### src/rtl/mem_port_arbiter_if.sv
// Block-level memory port bundle: request strobes, address and write data
// flow from master to slave; read data and completion flow back.
`timescale 1ns/1ps

interface mem_port_arbiter_if;
    logic         read;
    logic         write;
    logic [27:0]  addr;
    logic [127:0] wdata;
    logic [127:0] rdata;
    logic         ready;

    // Requester side (a cache, or the arbiter facing external memory)
    modport master (
        output read, write, addr, wdata,
        input  rdata, ready
    );

    // Responder side (the arbiter facing a cache, or the memory)
    modport slave (
        input  read, write, addr, wdata,
        output rdata, ready
    );
endinterface

### src/rtl/mem_port_arbiter.sv
// Shares one slow memory port between the I-cache and D-cache.
// The D-cache has fixed priority; an aging counter lets the I-cache win a
// conflict after MAX_LOSS consecutive losses. A grant lasts until the memory
// reports completion (or the owner drops its request), and is always
// followed by a single bus-turnaround cycle.
`timescale 1ns/1ps

module mem_port_arbiter #(
    parameter int MAX_LOSS = 2,
    parameter int LOSS_W   = 2,
    parameter int CNT_W    = 16
) (
    input  logic               clk,
    input  logic               rst_n,
    mem_port_arbiter_if.slave  memI,
    mem_port_arbiter_if.slave  memD,
    mem_port_arbiter_if.master mem,
    output logic               grant_I,
    output logic               grant_D,
    output logic [CNT_W-1:0]   conflict_cnt
);

    typedef enum logic [1:0] {
        IDLE   = 2'd0,
        BUSY_I = 2'd1,
        BUSY_D = 2'd2,
        TURN   = 2'd3
    } state_t;

    state_t             state_reg;
    state_t             state_next;
    logic [LOSS_W-1:0]  loss_cnt_reg;
    logic [LOSS_W-1:0]  loss_cnt_next;
    logic [CNT_W-1:0]   conflict_cnt_reg;
    logic [CNT_W-1:0]   conflict_cnt_next;

    logic req_icache;
    logic req_dcache;

    assign req_icache   = memI.read | memI.write;
    assign req_dcache   = memD.read | memD.write;
    assign conflict_cnt = conflict_cnt_reg;

    // State and counter registers; reset acts immediately, not at the next edge
    always_ff @(posedge clk or negedge rst_n) begin
        if (!rst_n) begin
            state_reg        <= IDLE;
            loss_cnt_reg     <= '0;
            conflict_cnt_reg <= '0;
        end else begin
            state_reg        <= state_next;
            loss_cnt_reg     <= loss_cnt_next;
            conflict_cnt_reg <= conflict_cnt_next;
        end
    end

    // Next-state selection and the combinational bus steering for the owner
    always_comb begin
        state_next        = state_reg;
        loss_cnt_next     = loss_cnt_reg;
        conflict_cnt_next = conflict_cnt_reg;

        mem.read   = 1'b0;
        mem.write  = 1'b0;
        mem.addr   = '0;
        mem.wdata  = '0;
        memI.rdata = '0;
        memI.ready = 1'b0;
        memD.rdata = '0;
        memD.ready = 1'b0;
        grant_I    = 1'b0;
        grant_D    = 1'b0;

        case (state_reg)
            IDLE: begin
                if (req_icache && req_dcache) begin
                    if (conflict_cnt_reg != '1) begin
                        conflict_cnt_next = conflict_cnt_reg + 1'b1;
                    end
                    // Aging: after enough consecutive losses the I-cache wins
                    if (loss_cnt_reg >= LOSS_W'(MAX_LOSS)) begin
                        state_next    = BUSY_I;
                        loss_cnt_next = '0;
                    end else begin
                        state_next    = BUSY_D;
                        loss_cnt_next = loss_cnt_reg + 1'b1;
                    end
                end else if (req_icache) begin
                    state_next    = BUSY_I;
                    loss_cnt_next = '0;
                end else if (req_dcache) begin
                    // An uncontested D grant is not a loss for the I-cache
                    state_next = BUSY_D;
                end
            end

            BUSY_I: begin
                grant_I    = 1'b1;
                mem.read   = memI.read;
                mem.write  = memI.write;
                mem.addr   = memI.addr;
                mem.wdata  = memI.wdata;
                memI.rdata = mem.rdata;
                memI.ready = mem.ready;
                // Dropping the request early abandons the transaction
                if (mem.ready || !req_icache) begin
                    state_next = TURN;
                end
            end

            BUSY_D: begin
                grant_D    = 1'b1;
                mem.read   = memD.read;
                mem.write  = memD.write;
                mem.addr   = memD.addr;
                mem.wdata  = memD.wdata;
                memD.rdata = mem.rdata;
                memD.ready = mem.ready;
                if (mem.ready || !req_dcache) begin
                    state_next = TURN;
                end
            end

            TURN: begin
                // Gives the finished cache a cycle to withdraw its request
                state_next = IDLE;
            end

            default: begin
                state_next = IDLE;
            end
        endcase
    end

endmodule

### src/flat_wrapper.sv
// flat-port wrapper written by rule: the top's interface ports become plain ports
module mem_port_arbiter_flat 
#(
    parameter int MAX_LOSS = 2,
    parameter int LOSS_W   = 2,
    parameter int CNT_W    = 16
)
  (clk, rst_n, grant_I, grant_D, conflict_cnt, memI_read, memI_write, memI_addr, memI_wdata, memI_rdata, memI_ready, memD_read, memD_write, memD_addr, memD_wdata, memD_rdata, memD_ready, mem_read, mem_write, mem_addr, mem_wdata, mem_rdata, mem_ready);
  mem_port_arbiter_if memI_i ();
  mem_port_arbiter_if memD_i ();
  mem_port_arbiter_if mem_i ();
  input  logic clk;
  input  logic rst_n;
  output logic grant_I;
  output logic grant_D;
  output logic [CNT_W-1:0] conflict_cnt;
  input wire logic [$bits(memI_i.read)-1:0] memI_read;
  input wire logic [$bits(memI_i.write)-1:0] memI_write;
  input wire logic [$bits(memI_i.addr)-1:0] memI_addr;
  input wire logic [$bits(memI_i.wdata)-1:0] memI_wdata;
  output wire logic [$bits(memI_i.rdata)-1:0] memI_rdata;
  output wire logic [$bits(memI_i.ready)-1:0] memI_ready;
  input wire logic [$bits(memD_i.read)-1:0] memD_read;
  input wire logic [$bits(memD_i.write)-1:0] memD_write;
  input wire logic [$bits(memD_i.addr)-1:0] memD_addr;
  input wire logic [$bits(memD_i.wdata)-1:0] memD_wdata;
  output wire logic [$bits(memD_i.rdata)-1:0] memD_rdata;
  output wire logic [$bits(memD_i.ready)-1:0] memD_ready;
  output wire logic [$bits(mem_i.read)-1:0] mem_read;
  output wire logic [$bits(mem_i.write)-1:0] mem_write;
  output wire logic [$bits(mem_i.addr)-1:0] mem_addr;
  output wire logic [$bits(mem_i.wdata)-1:0] mem_wdata;
  input wire logic [$bits(mem_i.rdata)-1:0] mem_rdata;
  input wire logic [$bits(mem_i.ready)-1:0] mem_ready;
  assign memI_i.read = memI_read;
  assign memI_i.write = memI_write;
  assign memI_i.addr = memI_addr;
  assign memI_i.wdata = memI_wdata;
  assign memI_rdata = memI_i.rdata;
  assign memI_ready = memI_i.ready;
  assign memD_i.read = memD_read;
  assign memD_i.write = memD_write;
  assign memD_i.addr = memD_addr;
  assign memD_i.wdata = memD_wdata;
  assign memD_rdata = memD_i.rdata;
  assign memD_ready = memD_i.ready;
  assign mem_read = mem_i.read;
  assign mem_write = mem_i.write;
  assign mem_addr = mem_i.addr;
  assign mem_wdata = mem_i.wdata;
  assign mem_i.rdata = mem_rdata;
  assign mem_i.ready = mem_ready;
  mem_port_arbiter #(.MAX_LOSS(MAX_LOSS), .LOSS_W(LOSS_W), .CNT_W(CNT_W)) u_core (.clk(clk), .rst_n(rst_n), .memI(memI_i), .memD(memD_i), .mem(mem_i), .grant_I(grant_I), .grant_D(grant_D), .conflict_cnt(conflict_cnt));
endmodule
### config.mk
export PLATFORM = ihp-sg13g2
export DESIGN_NAME = mem_port_arbiter_flat
export DESIGN_NICKNAME = d
export VERILOG_FILES = /design/src/rtl/mem_port_arbiter_if.sv /design/src/rtl/mem_port_arbiter.sv /design/src/flat_wrapper.sv
export SDC_FILE = /design/constraint.sdc
export NUM_CORES = 1
export LEC_CHECK = 0
export ABC_AREA = 1
export BUFFER_PORTS_ARGS = -buffer_cell sg13g2_buf_4
export CORE_AREA = 20 20 284 287
export CTS_CLUSTER_DIAMETER = 60
export DETAILED_ROUTE_END_ITERATION = 8
export DIE_AREA = 0 0 304 307
export SETUP_SLACK_MARGIN = 0.1
export SLEW_MARGIN = 40
export SYNTH_ARGS = -nofsm -noshare
export SYNTH_HDL_FRONTEND = slang
export SYNTH_SLANG_ARGS = --single-unit
export TNS_END_PERCENT = 100
### constraint.sdc
create_clock -name clk -period 2 [get_ports clk]
set_clock_uncertainty 0.2 [all_clocks]
set_input_delay 0.1 -clock clk [delete_from_list [all_inputs] [get_ports clk]]
set_output_delay 0.1 -clock clk [all_outputs]
set_load 0.02 [all_outputs]
==> flow_summary.json, run 1 <==
{
  "status": "finished clean",
  "core-area_um2": 68700,
  "min_path_type": "reg -> reg",
  "die_y_um": 307,
  "drv_fanout": 0,
  "r2r_setup_slack_ns": 0.25,
  "ctsLongestPathBuffers": 2,
  "cp.depth": 9,
  "synth_top_area_share_pct": 23.1,
  "largest_register_ff_count": 16,
  "wl_per_cell_um": 41.1,
  "clkSinkCount": 20,
  "start_util_pct": 12.5,
  "finalWorstSetupSlack_ns": 0.206,
  "netlist_top_cells_count": "inv_1 (304), nor2_1 (273), nand2_1 (173), o21ai_1 (162), buf_1 (65)",
  "viasPerCell": 5.03,
  "grt.total_usage_pct": 11.0,
  "place_area_um2": 21800,
  "cp_max_fo": 8,
  "postCtsSetupBuffers": 0,
  "final_area_um2": 22000,
  "area_delta_synth_final_pct": 156,
  "syn-num-nets": 1514,
  "ys_seq_elements": 20,
  "worstReg2RegStart": "u_core.conflict_cnt[1]$_DFFE_PN0P_",
  "period_share_pct": 89.7,
  "path_buf_inv": 7,
  "startpoint_type": "register",
  "place_ws_ns": 0.169,
  "drc": 0,
  "synth_cells": 1067,
  "setup_viol": 0,
  "crit_slowest_cell": "dfrbpq_1",
  "rr_endpoint": "u_core.conflict_cnt[8]$_DFFE_PN0P_",
  "final_nets": 2457,
  "grt_start_max_net_pins": 9,
  "first_pass_iters": 4,
  "cp_data_arrival_time_ns": 1.49,
  "cellPowerDensity_nw_per_um2": 464,
  "grt_overflow": 0,
  "pin_count": 881,
  "gp_congestion": 0.739,
  "cp_top_family": "buffers and inverters",
  "drtAntennaViolNets": 0,
  "dp_hpwl_um": 78500,
  "ys_seq_area_share_pct": 11.4,
  "grt_pass1_wl_um": 106000,
  "rows": 69,
  "crit_path_start": "u_core.state_reg[1]$_DFFE_PN0P_",
  "routed_wl_um": 82500,
  "clock_latency_ns": 0.14,
  "peakVddDrop_mv": 10.1,
  "drv_cap": 0,
  "reg2regPathDepth": 11,
  "post-route-min-period_ns": 1.79,
  "regArea_um2": 982,
  "die_x_um": 304,
  "p_leak_nw": 3130,
  "port_buffers": 880,
  "die_area_um2": 93300,
  "synth_ff_type": "dfrbpq_1",
  "antennaDiodeCount": 0,
  "max_freq_mhz": 557,
  "synth_area_leaders": "nor2_1 (23%), inv_1 (19%), o21ai_1 (17%)",
  "endpoint": "memD_rdata[92]",
  "slew_viol_final": 0,
  "criticalPathCategory": "reg -> out",
  "syn_avg_cell_area_um2": 8.05,
  "drive_above_1_share_pct": 46.9,
  "rsz0062_at_grt": "true",
  "drt_iter0_drc": 611,
  "grt_pass1_vias": 10300,
  "synth_most_common_cell": "inv_1",
  "max_slew_margin_pct": 88.0,
  "final_hold_viol_count": 0,
  "root_buffer": "buf_8",
  "synth.distinct_cells": 20,
  "fill_cells": 4733,
  "cts_made_buffers": 5,
  "whs_ns": 0.101,
  "tns_ns": 0,
  "cpPeakStageDelay_ns": 0.22,
  "end_kind": "output pin",
  "vias": 10100,
  "cp_cell_sequence": "inv_1 -> nor2_2 -> inv_2 -> buf_2 -> buf_1 -> buf_2 -> buf_1 -> nor2_1 -> buf_4",
  "max_slew.worst_pin.slew_ns": 0.301,
  "yosysTopAreaCell": "nor2_1",
  "synth_area_um2": 8590,
  "cts_tree": "built",
  "h-tree-depth": 2,
  "multi_input_area_um2": 5430,
  "n_tap_cell": 0,
  "crit_required_ns": 1.70,
  "clk_pin_slew_worst_paths_ns": 0.02,
  "ys_warn_count": 1,
  "antenna_found_initial": 1
}
==> how the worst min path moves through the flow <==
stage / startpoint / end / slack [ns] / cells past startpoint
2_1_floorplan: rst_n / u_core.conflict_cnt[0]$_DFFE_PN0P_ / -0.003 / 0
5_1_grt: mem_ready / u_core.state_reg[1]$_DFFE_PN0P_ / 0.12 / 5
6_report: u_core.loss_cnt_reg[1]$_DFFE_PN0P_ / u_core.loss_cnt_reg[1]$_DFFE_PN0P_ / 0.10 / 2
3_3_place_gp: u_core.loss_cnt_reg[1]$_DFFE_PN0P_ / u_core.loss_cnt_reg[1]$_DFFE_PN0P_ / 0.08 / 2
3_5_place_dp: u_core.loss_cnt_reg[1]$_DFFE_PN0P_ / u_core.loss_cnt_reg[1]$_DFFE_PN0P_ / 0.09 / 2
4_1_cts: u_core.loss_cnt_reg[1]$_DFFE_PN0P_ / u_core.loss_cnt_reg[1]$_DFFE_PN0P_ / 0.1 / 2
==> through the flow <==
| stage | total power [mW] | std cells | util, % |
|---|---|---|---|
| finish | 10.2 | 2008 | 32.0 |
| detailed placement | 9.92 | 2002 | 31.7 |
| floorplan | 4.36 | 1067 | - |
| global route | 10.8 | 2008 | 32.0 |
| CTS | 10.2 | 2008 | 32.0 |
| global placement | 9.88 | 2002 | 31.7 |
==> cells in the final DEF, fill, tap and decap left out <==
cell type,Yosys,routed
nor2_2,1,3
nor2_1,273,271
dlygate4sd3_1,0,1
nand4_1,1,1
xnor2_1,4,4
nand2_1,173,173
dfrbpq_1,20,19
nand2_2,23,23
buf_8,1,9
xor2_1,3,3
nor3_2,3,3
nand3_1,17,17
nor2b_1,4,4
buf_2,0,18
buf_4,3,882
inv_2,0,2
nor3_1,1,1
a22oi_1,3,3
o21ai_1,162,162
a21o_1,1,1
dfrbpq_2,0,1
buf_1,65,100
a21oi_1,5,5
inv_1,304,302
==> logic make-up after synthesis <==
family,after synthesis,synth area share (%)
simple gates,496,43.7
buf+inv,373,25.5
compound gates,171,18.2
flops,20,11.4
xor+xnor,7,1.18
==> metal layers <==
metal	wire length [um]	vias up	track usage [%]	part of all wire, %
Metal5	316	-	0.146	0.38
Metal4	4630	16	1.07	5.6
Metal3	39000	315	18.6	47
Metal2	38500	4824	24.7	47
Metal1	-	4945	-	-
==> where the power goes <==
group          total [mW]  internal [mW]  switching (mW)
Sequential          0.702          0.651          0.0508
Combinational        9.22           3.90            5.32
Clock               0.283          0.184          0.0962
==> worst reg2reg max path: stages (launching register included) <==
cell,delay (ns)
dfrbpq_1,0.22
nand2_2,0.09
nor3_2,0.10
nand4_1,0.16
nor3_2,0.11
nand3_1,0.12
nor3_2,0.11
nand3_1,0.15
buf_2,0.14
buf_2,0.12
nand3_1,0.06
nand2_2,0.05
==> what timing repair did <==
item / 4_1_cts / 5_1_grt
gates resized for setup: 4 / 10
gates cloned: 0 / 0
endpoints found under the setup margin: 25 / 41
hold buffers: 1 / 0
hold endpoints to repair: 4 / 0
pin swaps: 0 / 2
==> final cells by class <==
cell class | count | area share, %
Multi-Input combinational cell | 674 | 24.7
Timing Repair Buffer | 1005 | 62.8
Inverter | 304 | 7.54
Sequential cell | 20 | 4.46
Clock buffer | 5 | 0.536
No activity file was read; power rests on OpenSTA's default activity.
==> inputs of run 2 (changes only) <==
- CELL_PAD_IN_SITES_DETAIL_PLACEMENT: unset -> 0
- CELL_PAD_IN_SITES_GLOBAL_PLACEMENT: unset -> 1
- CORE_AREA: 20 20 284 287 -> 20 20 282 285
- DIE_AREA: 0 0 304 307 -> 0 0 302 305
- PLACE_DENSITY_LB_ADDON: unset -> 0.1
==> run 2 against run 1 <==
Final area down 0.26%. Register-to-register slack about the same. Highest routed layer is now Metal4. Routed wire length down 7.4%. First-iteration DRC count down 40%. Clock power up 2%. Critical path depth up 2.
==> flow_summary.json, run 2 (synthesis results as in run 1) <==
{
  "status": "finished clean",
  "core-area_um2": 68200,
  "cts_tree": "built",
  "peakVddDrop_mv": 11.2,
  "cp_max_fo": 7,
  "crit_required_ns": 1.82,
  "grt_pass1_vias": 9560,
  "gp_congestion": 0.692,
  "period_share_pct": 87.7,
  "grt.total_usage_pct": 10.3,
  "drv_fanout": 0,
  "cellPowerDensity_nw_per_um2": 455,
  "drv_cap": 0,
  "layout_commonest_cell": "buf_4",
  "cts_made_buffers": 5,
  "max_slew.worst_pin.slew_ns": 0.354,
  "ctsLongestPathBuffers": 2,
  "grt_overflow": 0,
  "cp_data_arrival_time_ns": 1.57,
  "drc": 0,
  "die_y_um": 305,
  "port_buffers": 880,
  "final_nets": 2458,
  "metal4_length_um": 1180,
  "start_util_pct": 12.6,
  "rows": 69,
  "pin_count": 881,
  "end_kind": "register",
  "clk_pin_slew_worst_paths_ns": 0.03,
  "grt_start_max_net_pins": 9,
  "p_leak_nw": 3090,
  "wl_per_cell_um": 38.0,
  "post-route-min-period_ns": 1.75,
  "tns_ns": 0,
  "antennaDiodeCount": 0,
  "first_pass_iters": 5,
  "max_slew_margin_pct": 85.9,
  "viasPerCell": 4.65,
  "min_path_type": "in -> reg",
  "largest_register_ff_count": 16,
  "n_tap_cell": 0,
  "routed_wl_um": 76400,
  "crit_slowest_cell": "dfrbpq_1",
  "area_delta_synth_final_pct": 155,
  "power_mw": 9.98,
  "slew_viol_final": 0,
  "startpoint_type": "register",
  "mostFrequentLayoutCells": "buf_4 (882), inv_1 (304), nor2_1 (272)",
  "antenna_found_initial": 0,
  "dp_hpwl_um": 72200,
  "worstReg2RegStart": "u_core.conflict_cnt[0]$_DFFE_PN0P_",
  "h-tree-depth": 2,
  "setup_viol": 0,
  "crit_path_start": "u_core.conflict_cnt[0]$_DFFE_PN0P_",
  "die_x_um": 302,
  "rsz0062_at_grt": "false",
  "metal2_length_um": 38500,
  "drtAntennaViolNets": 0,
  "final_hold_viol_count": 0,
  "clkSinkCount": 20,
  "max_freq_mhz": 570,
  "criticalPathCategory": "reg -> reg",
  "drt_iter0_drc": 365,
  "top_layer": "Metal4",
  "dr_wl_metal3_um": 36700,
  "vias": 9336,
  "cpPeakStageDelay_ns": 0.23,
  "worstHoldStart": "mem_ready",
  "die_area_um2": 92100,
  "root_buffer": "buf_8",
  "clock_latency_ns": 0.14,
  "grt_pass1_wl_um": 98200,
  "drive_above_1_share_pct": 46.3,
  "cp_cell_sequence": "nand2_2 -> nor3_2 -> nand4_1 -> nor3_2 -> nand3_1 -> nor3_2 -> nand3_1 -> buf_2 -> buf_2 -> nand3_1 -> nand2_1"
}
## run 2: cell type report
class	instances	area, um^2
clock buffer	5	118
multi-input combinational	674	5420
inverter	304	1650
fill	4788	46300
sequential	20	980
timing repair buffer	1006	13800
## run 2: report_power, final
| part | total, mW | switching [mW] | internal, mW |
|---|---|---|---|
| clock | 0.289 | 0.102 | 0.184 |
| sequential | 0.698 | 0.0491 | 0.649 |
| combinational | 8.99 | 5.15 | 3.84 |
| total | 9.98 | 5.30 | 4.68 |
## run 2: through the flow
stage / cells / util (%) / cell area (um^2) / hold slack [ns] / worst slack [ns]
finish: 2009 / 32.1 / 21900 / 0.0898 / 0.246
global route: 2009 / 32.1 / 21900 / 0.138 / 0.0868
CTS: 2008 / 32.1 / 21900 / 0.0909 / 0.163
detailed placement: 2001 / 31.9 / 21800 / 0.0885 / 0.102
global placement: 2000 / 31.9 / 21800 / 0.0871 / 0.135
floorplan: 1067 / - / 8590 / -0.00299 / 0.137
## run 2: repair_timing
item,CTS,global route
setup buffers,1,1
endpoints found under the setup margin,4,22
resized for setup,0,7
hold buffers,1,0
hold endpoints to repair,2,0
## run 2: per-layer routing
metal,vias up,global-route usage (%)
Metal1,4946,-
Metal2,4324,24.2
Metal3,66,17.4
Metal4,0,0
Metal5,-,0
## run 2: worst paths after layout
path	depth (start not counted)	slack, ns	end
max reg2reg	11	0.25	u_core.conflict_cnt[3]$_DFFE_PN0P_
min	5	0.09	u_core.state_reg[1]$_DFFE_PN0P_
max in group asynchronous	4	0.83	u_core.conflict_cnt[0]$_DFFE_PN0P_
min in group asynchronous	2	0.32	u_core.conflict_cnt[8]$_DFFE_PN0P_
min reg2reg	2	0.10	u_core.loss_cnt_reg[1]$_DFFE_PN0P_
max	11	0.25	u_core.conflict_cnt[3]$_DFFE_PN0P_
## run 2: critical path: cells and delay by family (launching register included)
kind          cells  cell delay, ns
simple gates      9            0.95
flops             1            0.23
buf+inv           2            0.26
